**src/rtl/link_pkg.sv**
```systemverilog
// Shared types and defaults for the downstream link SIPO.
package link_pkg;

    // Assembler state: waiting for the low half or the high half of a packet.
    typedef enum logic {S_LO, S_HI} asm_state_e;

    localparam int LINK_HALF_WIDTH       = 32;
    localparam int LINK_FIFO_DEPTH       = 4;
    localparam int LINK_TOKEN_DECIMATION = 4;
    localparam int LINK_CNT_WIDTH        = 7;

    // Index width for a power-of-two depth. Returns at least 1 so that a
    // depth of 1 (e.g. a decimation of 1) still yields a legal vector.
    function automatic int ptr_width(input int depth);
        return (depth <= 1) ? 1 : $clog2(depth);
    endfunction

endpackage

```
**src/rtl/link_sipo_fifo.sv**
```systemverilog
// Synchronous FIFO with a registered head. The head is read straight from
// the storage registers, so a pushed word is visible the cycle after the push.
module link_sipo_fifo
    import link_pkg::*;
#(
    parameter int WIDTH = 2 * LINK_HALF_WIDTH,
    parameter int DEPTH = LINK_FIFO_DEPTH
) (
    input  logic             clk,
    input  logic             rst_n,
    input  logic             push_i,
    input  logic [WIDTH-1:0] data_i,
    input  logic             pop_i,
    output logic [WIDTH-1:0] data_o,
    output logic             full_o,
    output logic             empty_o
);

    localparam int PW = ptr_width(DEPTH);

    logic [WIDTH-1:0] mem_q [DEPTH];
    logic [PW:0]      wr_q, rd_q;
    logic             do_push, do_pop;

    // The extra wrap bit separates full (wrap bits differ) from empty.
    assign empty_o = (wr_q == rd_q);
    assign full_o  = (wr_q[PW] != rd_q[PW]) && (wr_q[PW-1:0] == rd_q[PW-1:0]);
    assign do_pop  = pop_i & ~empty_o;
    // A push into a full FIFO is accepted only if a pop frees the slot.
    assign do_push = push_i & (~full_o | do_pop);
    assign data_o  = mem_q[rd_q[PW-1:0]];

    // Storage and pointer update.
    always_ff @(posedge clk or negedge rst_n) begin
        if (!rst_n) begin
            wr_q <= '0;
            rd_q <= '0;
            for (int i = 0; i < DEPTH; i++) mem_q[i] <= '0;
        end else begin
            if (do_push) begin
                mem_q[wr_q[PW-1:0]] <= data_i;
                wr_q                <= wr_q + (PW+1)'(1);
            end
            if (do_pop) rd_q <= rd_q + (PW+1)'(1);
        end
    end

endmodule

```
**src/rtl/link_downstream_sipo.sv**
```systemverilog
// Receive-side SIPO: pairs io half-words into core words, buffers them and
// returns credits upstream by toggling io_token_o.
// Optional macro LINK_SIPO_ERR_CHK_EN enables the sticky error_o flag.
module link_downstream_sipo
    import link_pkg::*;
#(
    parameter int HALF_WIDTH       = LINK_HALF_WIDTH,
    parameter int FIFO_DEPTH       = LINK_FIFO_DEPTH,
    parameter int TOKEN_DECIMATION = LINK_TOKEN_DECIMATION,
    parameter int CNT_WIDTH        = LINK_CNT_WIDTH
) (
    input  logic                    clk,
    input  logic                    rst_n,
    input  logic                    io_valid_i,
    input  logic [HALF_WIDTH-1:0]   io_data_i,
    output logic                    core_valid_o,
    output logic [2*HALF_WIDTH-1:0] core_data_o,
    input  logic                    core_yumi_i,
    output logic                    io_token_o,
    output logic [CNT_WIDTH-1:0]    credits_returned_o,
    output logic                    error_o
);

    localparam int DW = ptr_width(TOKEN_DECIMATION);

    asm_state_e            state_q, state_d;
    logic [HALF_WIDTH-1:0] lo_q, lo_d;
    logic [DW-1:0]         dec_q, dec_d;
    logic                  token_q, token_d;
    logic [CNT_WIDTH-1:0]  cnt_q, cnt_d;
    logic                  push, pop, full, empty;

    assign push = (state_q == S_HI) & io_valid_i;
    assign pop  = core_yumi_i & core_valid_o;

    link_sipo_fifo #(.WIDTH(2*HALF_WIDTH), .DEPTH(FIFO_DEPTH)) u_fifo (
        .clk     (clk),
        .rst_n   (rst_n),
        .push_i  (push),
        .data_i  ({io_data_i, lo_q}),
        .pop_i   (pop),
        .data_o  (core_data_o),
        .full_o  (full),
        .empty_o (empty)
    );

    assign core_valid_o       = ~empty;
    assign io_token_o         = token_q;
    assign credits_returned_o = cnt_q;

    // Assembler, decimation counter and credit bookkeeping next-state.
    always_comb begin
        state_d = state_q;
        lo_d    = lo_q;
        dec_d   = dec_q;
        token_d = token_q;
        cnt_d   = cnt_q;
        if (io_valid_i) begin
            if (state_q == S_LO) begin
                lo_d    = io_data_i;
                state_d = S_HI;
            end else begin
                state_d = S_LO;
            end
        end
        if (pop) begin
            cnt_d = cnt_q + CNT_WIDTH'(1);
            if (dec_q == DW'(TOKEN_DECIMATION - 1)) begin
                dec_d   = '0;
                token_d = ~token_q;
            end else begin
                dec_d = dec_q + DW'(1);
            end
        end
    end

    // State registers.
    always_ff @(posedge clk or negedge rst_n) begin
        if (!rst_n) begin
            state_q <= S_LO;
            lo_q    <= '0;
            dec_q   <= '0;
            token_q <= 1'b0;
            cnt_q   <= '0;
        end else begin
            state_q <= state_d;
            lo_q    <= lo_d;
            dec_q   <= dec_d;
            token_q <= token_d;
            cnt_q   <= cnt_d;
        end
    end

`ifdef LINK_SIPO_ERR_CHK_EN
    logic err_q;
    // Sticky flag: overflow push or yumi against an empty head.
    always_ff @(posedge clk or negedge rst_n) begin
        if (!rst_n)
            err_q <= 1'b0;
        else if ((push & full & ~pop) | (core_yumi_i & ~core_valid_o))
            err_q <= 1'b1;
    end
    assign error_o = err_q;
`else
    logic unused_full;
    assign unused_full = full;
    assign error_o     = 1'b0;
`endif

endmodule

```
**config.mk**
```make
export PLATFORM = asap7
export DESIGN_NAME = link_downstream_sipo
export DESIGN_NICKNAME = d
export VERILOG_FILES = /design/src/rtl/link_pkg.sv /design/src/rtl/link_sipo_fifo.sv /design/src/rtl/link_downstream_sipo.sv
export SDC_FILE = /design/constraint.sdc
export NUM_CORES = 1
export LEC_CHECK = 0
export BUFFER_PORTS_ARGS = -buffer_cell BUFx2_ASAP7_75t_R
export CORE_MARGIN = 2.5
export CORE_UTILIZATION = 60
export CORNER = TC
export CTS_BUF_LIST = BUFx16f_ASAP7_75t_R
export DETAILED_ROUTE_END_ITERATION = 8
export GPL_TIMING_DRIVEN = 0
export HOLD_SLACK_MARGIN = 15.0
export PLACE_DENSITY = 0.8
export SLEW_MARGIN = 15
export SYNTH_ARGS = -nofsm -noshare
export SYNTH_HDL_FRONTEND = slang
export SYNTH_SLANG_ARGS = --single-unit
```
**constraint.sdc**
```tcl
# times in ps, capacitances in fF
create_clock -name clk -period 370 [get_ports clk]
set_input_delay 74 -clock clk [delete_from_list [all_inputs] [get_ports clk]]
set_output_delay 74 -clock clk [all_outputs]
set_load 2 [all_outputs]
```
# == After elaboration in Yosys (flattened, before gate mapping) ==
# Cells that the tools add are included.
# word_totals
reg_bits,305
wordCells,45
output_inout_bits,74
inputBits,36
# classes
muxes,8
n_lt_le_gt_ge,3
bitwise,11
n_reduce_logical,4
n_eq_ne,4
addsub,4
# ops
operator,count
bitwise mux 256 bit,1
2-to-1 mux 64 bit,3
binary-select mux 64 bit (select 2 bit),1
demux 64 bit (select 2 bit),1
adder 7 x 1 -> 7 bit (second input constant),1
adder 3 x 1 -> 3 bit (second input constant),2
>= comparator 3 bit (second input constant),2
NOT 2 -> 3 bit,2
bitwise AND 1 bit,4
NOT 1 bit,4
AND reduction 2 bit,2
== test 3 bit,1
< comparator 3 x 1 -> 1 bit (second input constant),1
adder 2 x 1 -> 2 bit (second input constant),1
== test 2 bit,1
== test 2 bit (second input constant),1
logical AND 1 bit,2
2-to-1 mux 2 bit,1
2-to-1 mux 1 bit,1
!= test 1 bit,1
bitwise OR 1 bit,1

# == Depth between registers and ports, before layout ==
# Gate-level depths: netlist of run 1.
# logic_depth
depth_word,6
mapped_depth,8
ltp_nobuf,4

# == By module ==
# A second synthesis of run 1 with hierarchy kept.
# hier_totals
cells_unflattened,1568
hier_area_um2,227.302
# modules_own_cells
mod,seq_area_each_um2,area_each_um2,cells_each,n_inst
link_sipo_fifo,99.319,200.125,1386,1
link_downstream_sipo,16.300,27.177,182,1

# == Least setup slack after synthesis of run 1 ==
# No wires, ideal clock.
# synth_path
path_type,register -> output
start,register u_fifo.rd_q[1]
end,output core_data_o[10]
t_arrival_ps,247.5
path_stages_with_launch,7
path_buffers,3
required_ps,296.0
slack_ps,48.5
cell_sequence,DFFASRHQNx1 BUFx2 BUFx2 INVx1 BUFx2 OAI21x1 AO21x1
# synth_between
elab_chain_cells,4
# synth_rtl
element,line,rtl
"start, declared",link_sipo_fifo.sv:22,"logic [PW:0] wr_q, rd_q;"
"start signal, assigned",link_sipo_fifo.sv:44,if (do_pop) rd_q <= rd_q + (PW+1)'(1);
NOT 2 -> 3 bit (not written as such),link_sipo_fifo.sv:31,assign data_o = mem_q[rd_q[PW-1:0]];
binary-select mux 64 bit (select 2 bit),link_sipo_fifo.sv:31,
2-to-1 mux 64 bit (not written as such) (2 in series),link_sipo_fifo.sv:31,
"end, declared",link_downstream_sipo.sv:17,"output logic [2*HALF_WIDTH-1:0] core_data_o,"
# No other way between the ends. The select of a mux whose other input is x is not followed.

# == Final worst setup path of run 1 ==
# layout_path
start,register u_fifo.rd_q[1]
end,output core_data_o[0]
# Same word-level chain as after synthesis.

==> results of run 1 <==
-- layer usage --
| layer | GRT usage, % | routed length, microns | up-vias |
|---|---|---|---|
| M7 | 0 | 0 | - |
| M6 | 0 | 1 | 0 |
| M5 | 1.93 | 145 | 2 |
| M4 | 3.27 | 942 | 104 |
| M3 | 22.4 | 2740 | 1457 |
| M2 | 25.3 | 1720 | 9059 |
| M1 | - | - | 5770 |
-- cell type report --
class                           count  area share, %
Sequential cell                   305           42.7
Multi-Input combinational cell    947           35.0
Buffer                            132           5.90
Timing Repair Buffer              135           5.07
Tie cell                          306           4.94
Inverter                          145           2.37
Clock buffer                       19           2.25
Tap cell                          142           1.53
Clock inverter                     13          0.301
-- placed cells by master (no fill, tap or decap), types with 33 or more instances in the layout --
cell and count:
INVx1 146, AND3x1 166, NOR2x1 56, OA21x2 64, AO21x1 168, NAND2x1 63
DFFASRHQNx1 305, BUFx2 134, OR3x1 33, OA211x2 64, BUFx3 54, AOI21x1 160
TIEHIx1 305, AO21x2 56
-- cell families (layout without fill, tap and decap cells) --
logic type	Yosys count	count (layout)	synth area share (%)
AO/OA/AOI/OAI	544	544	24.9
AND/OR/NAND/NOR	380	380	14.7
flip-flops	305	305	50.6
buffers and inverters	281	444	8.12
XOR/XNOR	23	23	1.62
other	2	306	0.0383
-- critical path, stage by stage, from the launching register on --
cell	delay, ps
DFFASRHQNx1	64
BUFx6f	28
BUFx12f	21
BUFx6f	21
NAND2x1	10
OA211x2	36
AO21x1	28
BUFx3	23
-- registers in the layout (all words and copies together), names as in the netlist --
signal,flops
credits_returned_o,7
dec_q,2
io_token_o,1
lo_q,32
state_q,1
u_fifo.mem_q,256
u_fifo.rd_q,3
u_fifo.wr_q,3
-- power by group --
group / switching [mW] / internal (mW)
registers: 0.403 / 1.67
logic: 1.51 / 1.62
clock network: 0.348 / 0.364
-- through the flow --
step	util [%]	setup TNS (ps)
6_report	72.7	-381
2_1_floorplan	-	0
3_3_place_gp	68.1	-75425
4_1_cts	72.1	-297
5_1_grt	72.7	-747
3_5_place_dp	68.6	-1059
-- how the worst max path moves through the flow --
stage	end	slack [ps]	cells past startpoint
6_report	core_data_o[0]	-11	7
3_5_place_dp	core_data_o[31]	-36	7
4_1_cts	core_data_o[0]	-7	6
3_3_place_gp	u_fifo.mem_q[231]	-270	1
2_1_floorplan	core_data_o[10]	49	6
5_1_grt	core_data_o[32]	-15	6
-- repair_timing --
action / 4_1_cts / 5_1_grt
gates cloned: 8 / 4
hold buffers: 2 / 0
gates resized for setup: 150 / 48
endpoints found under the hold margin: 41 / 0
setup buffers: 6 / 4
pin swaps: 1 / 11
setup endpoints to repair: 65 / 65
==> metrics.yaml, run 1 <==
worst_setup_path:
  cp_max_fo: 5
  crit_path_end_kind: "output port"
  crit_type: "reg -> out"
  required_ps: 296
  ff2ff_path_depth: 8
  r2r_start: "u_fifo.rd_q[1]"
  r2r-end: "u_fifo.mem_q[249]"
  rrSetupSlack_ps: 25
  cp-start-kind: "flop"
  startpoint: "u_fifo.rd_q[1]"
  arrival_ps: 307
grt:
  grt_remaining_overflow: 0
  grt_max_degree: 86
  grt_pass1_wl_mm: 8.34
  grt_pass1_vias: 14600
  grtUsageTotal_pct: 10.8
clock_tree:
  clock_latency_ps: 72
  cts_made_buffers: 18
  cts_max_level: 1
  root_buffer: "BUFx16f"
  cts_buffer_depth: 3
  clock-sinks: 305
  cts_tree: "built"
  clk_pin_slew_ps: 17
timing:
  fin_crit_ps: 381
  maxSlewViolCount: 0
  fin_crit_sh_pct: 103
  finalClockSkew_ps: 5.99
  hold_viol: 0
  slew_headroom_pct: 46.8
  fmax_mhz: 2630
  rsz0062_at_grt: "yes"
  setup_viol: 64
  fin_ws_ps: -10.5
  whs_ps: 15.4
  worst_slew_pin_slew_ps: 170
cells_and_area:
  fill_cells: 1868
  finalNonFillerCells: 2144
  diodes: 0
  layout-drive-gt1-share_pct: 27.7
  layout.nets: 2026
  multi_input_area_sq_um: 94.8
  seqCellArea_sq_um: 116
  final_cell_area_sq_um: 271
  area_growth_pct: 18.6
synthesis:
  ys.flop_type: "DFFASRHQNx1"
  synth_common_cells: "DFFASRHQNx1, AO21x1, AND3x1, AOI21x1, INVx1"
  ys_seq_elements: 305
  yosys-top-cells-area: "DFFASRHQNx1, AOI21x1, AO21x1"
  netlist_instances: 1535
  synth_area_sq_um: 228
  ys_warn_count: 1
  ys_seq_area_share_pct: 50.6
  netlist.top_cell.by_area: "DFFASRHQNx1"
  synth_area_per_cell_sq_um: 0.149
  synth.top_cell.area_share_pct: 50.6
  synth_cell_types: 27
  async_flop_share_pct: 100
  synth_most_common_cell: "DFFASRHQNx1"
route:
  drt-total-wl_mm: 5.55
  avgRoutedWirePerCell_microns: 2.59
  via_per_inst: 7.65
  drc: 0
  drt_first_pass_iters: 4
  ant_nets: 0
  vias: 16400
  drt_iter0_drc: 476
place:
  gp_congestion: 0.591
  post_dp_cell_area_sq_um: 256
  dpl.cell_count: 2093
  port_buffers: 108
  detailed_place_hpwl_mm: 3.98
  place_ws_ps: -36.2
power:
  total_power_mw: 5.91
  vdd_drop_max_mv: 8.50
  powerDensity_mw_per_mm2: 21800
  leakage_nw: 194
floorplanning:
  core_sq_um: 373
  die_w_microns: 24.5
  start_util_pct: 61.3
  io_pins: 110
  die_h_microns: 24.5
  rows: 71
  die-area_sq_um: 601
worst_hold_path:
  min_path_type: "in -> async"
outcome:
  violations: "negative setup slack"
  outcome: "complete, but fails checks"
flow_run:
  maxCapViolCount: 0
No activity file was read; power rests on OpenSTA's default activity.
==> run 2: changes to the inputs <==
CELL_PAD_IN_SITES_DETAIL_PLACEMENT = 0   (was not set)
CELL_PAD_IN_SITES_GLOBAL_PLACEMENT = 1   (was not set)
CORE_UTILIZATION = 45   (was 60)
PLACE_DENSITY = 0.74   (was 0.8)
==> metrics.yaml, run 2 (synthesized netlist as in run 1, its figures left out) <==
outcome:
  outcome: "complete, but fails checks"
  violations: "negative setup slack"
cells_and_area:
  largest_register_ffs: 256  # unchanged
  area_growth_pct: 18.6  # about the same
  finalNonFillerCells: 2164  # +0.93%
  utilization_pct: 54.5  # -18 points
  diodes: 0  # unchanged
  top_register: "u_fifo.mem_q"
  layout.nets: 2026  # unchanged
  mostFrequentLayoutCells: "DFFASRHQNx1, TIEHIx1, AO21x1, AND3x1, AOI21x1"
  layout-drive-gt1-share_pct: 27.6  # -0.12 points
timing:
  fin_ws_ps: -20.9  # -10.4 ps
  maxSlewViolCount: 0  # unchanged
  rsz0062_at_grt: "yes"
  finalClockSkew_ps: 5.77  # -0.226 ps
  whs_ps: 29.3  # +13.9 ps
  slew_headroom_pct: 25.0  # -22 points
  fin_crit_sh_pct: 106  # +2.8 points
  hold_viol: 0  # unchanged
  setup_viol: 64  # unchanged
  fin_crit_ps: 391  # +10.4 ps
  fmax_mhz: 2560  # -2.7%
  worst_slew_pin_slew_ps: 240  # +69.9 ps
route:
  via_per_inst: 7.50  # -1.9%
  vias: 16200  # -1.0%
  dr_wl_m3_mm: 2.73  # -0.55%
  wl_m4_microns: 697  # -26%
  drt_first_pass_iters: 4  # unchanged
  routedLengthm2_mm: 2.29  # +33%
  ant_nets: 0  # unchanged
  avgRoutedWirePerCell_microns: 2.71  # +4.8%
  drt-total-wl_mm: 5.88  # +5.8%
  drc: 0  # unchanged
  drt_iter0_drc: 479  # +0.63%
worst_setup_path:
  ff2ff_path_depth: 8  # unchanged
  max_stage_delay_ps: 71  # +7 ps
  r2r_start: "u_fifo.rd_q[0]"
  crit_path_end_kind: "output port"
  crit_type: "reg -> out"
  rrSetupSlack_ps: 28  # +3 ps
  critPathCapture: "core_data_o[62]"
  cp-start-kind: "flop"
  critical_path.slowest_cell: "DFFASRHQNx1"
  r2r-end: "u_fifo.mem_q[39]"
  worstPathCellList: "BUFx6f > BUFx12f > BUFx12f > NOR2x1 > AO21x1 > AO21x1 > BUFx3"
  required_ps: 296  # about the same
  startpoint: "u_fifo.rd_q[1]"
  cp_max_fo: 7  # +2
  arrival_ps: 317  # +10 ps
floorplanning:
  io_pins: 110  # unchanged
  die_h_microns: 27.5  # +12%
  rows: 82  # +15%
  start_util_pct: 45.9  # -15 points
  die-area_sq_um: 758  # +26%
  core_sq_um: 497  # +33%
  die_w_microns: 27.5  # +12%
place:
  detailed_place_hpwl_mm: 4.18  # +5.1%
  gp_congestion: 0.569  # -3.7%
  place_ws_ps: -46.4  # -10.2 ps
  dpl.cell_count: 2115  # +1.1%
  port_buffers: 108  # unchanged
power:
  leakage_nw: 193  # -0.75%
  powerDensity_mw_per_mm2: 21700  # -0.44%
  vdd_drop_max_mv: 6.42  # -24%
worst_hold_path:
  min_path_type: "in -> reg"
grt:
  grtUsageTotal_pct: 8.99  # -1.9 points
  grt_pass1_vias: 14200  # -2.4%
  grt_pass1_wl_mm: 8.67  # +3.9%
  grt_remaining_overflow: 0  # unchanged
  grt_max_degree: 85  # -1.2%
clock_tree:
  clock_latency_ps: 73  # about the same
  cts_max_level: 1  # unchanged
  cts_buffer_depth: 3  # unchanged
  cts_made_buffers: 19  # +1
  cts_tree: "built"
  root_buffer: "BUFx16f"
  clock-sinks: 305  # unchanged
  clk_pin_slew_ps: 19  # +2 ps
flow_run:
  maxCapViolCount: 0  # unchanged
-- run 2: cell types whose count changed in the layout (fill, tap and decap cells not counted), moves of 2 or more --
cell	previous run	this run
BUFx12f	26	20
BUFx3	54	58
BUFx4f	18	21
INVx2	8	5
INVx4	2	0
-- run 2: worst max-delay path: cells and delay by family, from the launching register on --
kind,cells,cell delay (ps)
AND/OR/NAND/NOR,1,11
AO/OA/AOI/OAI,2,53
flip-flops,1,71
buffers and inverters,4,99
-- run 2: per-stage QoR --
| stage | cell area [sq um] | TNS [ps] | power (mW) |
|---|---|---|---|
| CTS | 269 | -1199 | 5.83 |
| global placement | 254 | -82654 | 4.89 |
| global route | 271 | -1569 | 6.10 |
| finish | 271 | -947 | 5.89 |
| floorplan | 242 | 0 | 4.23 |
| detailed placement | 256 | -1417 | 4.90 |
-- run 2: area by class of cell --
| cell class | instances | area [sq um] |
|---|---|---|
| clock buffer | 19 | 6.09 |
| multi-input combinational | 947 | 94.7 |
| inverter | 145 | 6.63 |
| timing repair buffer | 133 | 12.9 |
| clock inverter | 12 | 1.09 |
| sequential | 305 | 116 |
| tap | 164 | 4.78 |
| fill | 2680 | 226 |
| buffer | 133 | 15.7 |
| tie | 306 | 13.4 |
-- run 2: routing by layer --
metal	track usage [%]	vias up	share of wire, %
M7	0	-	0
M6	0	0	0
M5	1.78	0	2.8
M4	2.48	97	12
M3	17.0	1024	46
M2	22.7	9336	39
M1	-	5768	-
-- run 2: worst min-delay path by stage --
stage	startpoint	end	slack, ps	depth (start not counted)
floorplan	rst_n	credits_returned_o[0]	53	0
global placement	u_fifo.mem_q[65]	u_fifo.mem_q[65]	56	1
detailed placement	u_fifo.mem_q[66]	u_fifo.mem_q[66]	57	1
CTS	io_data_i[26]	u_fifo.mem_q[122]	25	2
global route	io_data_i[0]	u_fifo.mem_q[96]	27	2
finish	io_data_i[0]	u_fifo.mem_q[96]	29	2
-- run 2: power breakdown --
group	leakage [nW]	internal, mW	total [mW]	switching, mW
clock network	10.7	0.368	0.729	0.361
registers	55.1	1.67	2.07	0.399
logic	127	1.59	3.09	1.50
-- run 2: what timing repair did --
action                     in CTS  in global routing
pin swaps                       1                 10
setup buffers                   6                  6
resized for setup             143                 38
cloned                          5                  3
hold buffers                    2                  0
hold endpoints to repair       11                  0
setup endpoints to repair      65                 65
==> run 3: changes to the inputs <==
SETUP_SLACK_MARGIN = 5.0   (was not set)
==> metrics.yaml, run 3 (synthesized netlist as in run 1, its figures left out) <==
route:
  ant_nets: 0  # unchanged
  drt_iter0_drc: 450  # -6.1%
  via_per_inst: 7.50  # about the same
  drt-total-wl_mm: 5.87  # about the same
  drc: 0  # unchanged
  drt_first_pass_iters: 4  # unchanged
  avgRoutedWirePerCell_microns: 2.71  # -0.13%
  vias: 16200  # +0.11%
timing:
  rsz0062_at_grt: "yes"
  fin_ws_ps: -20.9  # +0.0647 ps
  fin_crit_sh_pct: 106  # about the same
  worst_slew_pin_slew_ps: 246  # +5.69 ps
  hold_viol: 0  # unchanged
  fmax_mhz: 2560  # about the same
  maxSlewViolCount: 0  # unchanged
  slew_headroom_pct: 23.2  # -1.8 points
  setup_viol: 64  # unchanged
  finalClockSkew_ps: 5.35  # -0.417 ps
  fin_crit_ps: 391  # -0.0647 ps
outcome:
  violations: "negative setup slack"
  outcome: "complete, but fails checks"
place:
  gp_congestion: 0.569  # unchanged
  dpl.cell_count: 2115  # unchanged
  post_dp_cell_area_sq_um: 256  # unchanged
  port_buffers: 108  # unchanged
  detailed_place_hpwl_mm: 4.18  # unchanged
floorplanning:
  die_h_microns: 27.5  # unchanged
  die_w_microns: 27.5  # unchanged
  die-area_sq_um: 758  # unchanged
  start_util_pct: 45.9  # unchanged
  core_sq_um: 497  # unchanged
  io_pins: 110  # unchanged
  rows: 82  # unchanged
worst_setup_path:
  ff2ff_path_depth: 8  # unchanged
  r2r-end: "u_fifo.mem_q[39]"
  worstPathCellList: "BUFx6f > BUFx3 > BUFx12f > NAND2x1 > OA211x2 > AO21x1 > BUFx2"
  cp_max_fo: 10  # +3
  rrSetupSlack_ps: 27  # about the same
  crit_type: "reg -> out"
  critical_path.slowest_cell: "DFFASRHQNx1"
  arrival_ps: 317  # about the same
  max_stage_delay_ps: 71  # about the same
  r2r_start: "u_fifo.rd_q[0]"
  cp-start-kind: "flop"
  crit_path_end_kind: "output port"
  required_ps: 296  # about the same
clock_tree:
  clock_latency_ps: 72  # about the same
  cts_buffer_depth: 3  # unchanged
  cts_max_level: 1  # unchanged
  cts_tree: "built"
  clock-sinks: 305  # unchanged
  clk_pin_slew_ps: 19  # about the same
  cts_made_buffers: 19  # unchanged
  root_buffer: "BUFx16f"
power:
  clock_power_share_pct: 12.3  # about the same
  leakage_nw: 194  # +0.54%
  internal-power_mw: 3.65  # +0.56%
  powerDensity_mw_per_mm2: 21800  # +0.25%
  p_seq_share_pct: 35.0  # about the same
  power_frac_comb_pct: 52.7  # +0.2 points
  power.switching_mw: 2.27  # +0.23%
  netSwitchingFraction_pct: 38.3  # -0.078 points
  vdd_drop_max_mv: 6.47  # +0.69%
grt:
  grt_remaining_overflow: 0  # unchanged
  grt_max_degree: 85  # unchanged
  grt_pass1_vias: 14200  # +0.042%
  grt_pass1_wl_mm: 8.67  # unchanged
  grtUsageTotal_pct: 8.99  # unchanged
cells_and_area:
  diodes: 0  # unchanged
  top_register: "u_fifo.mem_q"
  layout.nets: 2028  # +0.099%
  layout-drive-gt1-share_pct: 27.7  # +0.17 points
  finalNonFillerCells: 2166  # +0.092%
  largest_register_ffs: 256  # unchanged
  final_cell_area_sq_um: 271  # +0.18%
  area_growth_pct: 18.9
  mostFrequentLayoutCells: "DFFASRHQNx1, TIEHIx1, AO21x1, AND3x1, AOI21x1"
  utilization_pct: 54.6  # +0.10 points
worst_hold_path:
  worstHoldStart: "io_data_i[0]"
  whs_endpoint: "u_fifo.mem_q[96]"
  whs_path_depth: 2  # unchanged
  min_path_type: "in -> reg"
flow_run:
  maxCapViolCount: 0  # unchanged
[run 3: cell types whose count changed in the layout (fill, tap and decap cells not counted)]
| cell | before | now |
|---|---|---|
| INVx5 | 3 | 4 |
| BUFx12f | 20 | 22 |
| CKINVDCx8 | 1 | 0 |
| BUFx3 | 58 | 63 |
| NOR2x2 | 9 | 11 |
| BUFx2 | 133 | 128 |
| NOR2x1 | 57 | 55 |
[run 3: cell type report]
class | instances | area [sq um]
buffer | 135 | 16.2
timing repair buffer | 133 | 13.0
tie | 306 | 13.4
multi-input combinational | 947 | 94.8
clock inverter | 12 | 1.09
fill | 2675 | 226
clock buffer | 19 | 6.09
inverter | 145 | 6.42
tap | 164 | 4.78
sequential | 305 | 116
[run 3: routing by layer]
layer,share of wire (%),wire length [microns],track usage (%),vias to the layer above
M7,0,0,0,-
M6,0,0,0,0
M5,2.8,166,1.78,0
M4,12,702,2.48,93
M3,46,2730,17.0,1045
M2,39,2280,22.7,9333
M1,-,-,-,5772
[run 3: worst max-delay path: cells and delay by family (launching register included)]
kind,cells,cell delay (ps)
compound gates,2,60
buf+inv,4,94
flops,1,71
simple gates,1,11
[run 3: timing repair]
item | in CTS | in global routing
gates resized for setup | 143 | 45
setup endpoints to repair | 65 | 65
hold buffers | 2 | 0
pin swaps | 1 | 10
gates cloned | 5 | 3
endpoints found under the hold margin | 11 | 0
setup buffers | 7 | 5
[run 3: how the worst max path moves through the flow]
stage / end / slack [ps] / cells after the start / startpoint
after floorplan: core_data_o[10] / 49 / 6 / u_fifo.rd_q[1]
after global placement: u_fifo.mem_q[247] / -301 / 1 / rst_n
after detailed placement: core_data_o[31] / -46 / 7 / u_fifo.rd_q[1]
after CTS: core_data_o[20] / -25 / 7 / u_fifo.rd_q[1]
after global routing: core_data_o[62] / -30 / 7 / u_fifo.rd_q[1]
final: core_data_o[9] / -21 / 7 / u_fifo.rd_q[1]
[run 3: metrics by stage]
stage | setup WS, ps | hold WS (ps) | total power [mW] | TNS (ps)
global route | -30.2 | 27.0 | 6.13 | -1590
floorplan | 48.5 | 52.8 | 4.23 | 0
detailed placement | -46.4 | 56.9 | 4.90 | -1417
finish | -20.9 | 29.8 | 5.91 | -942
global placement | -301 | 56.4 | 4.89 | -82654
CTS | -25.1 | 24.9 | 5.83 | -1199
[run 3: power groups by stage]
stage          clock network, mW  registers [mW]  logic [mW]
3_3_place_gp                   0            2.09        2.79
2_1_floorplan                  0            2.02        2.21
6_report                   0.729            2.07        3.11
5_1_grt                    0.764            2.10        3.27
4_1_cts                    0.735            2.06        3.04
3_5_place_dp                   0            2.09        2.82
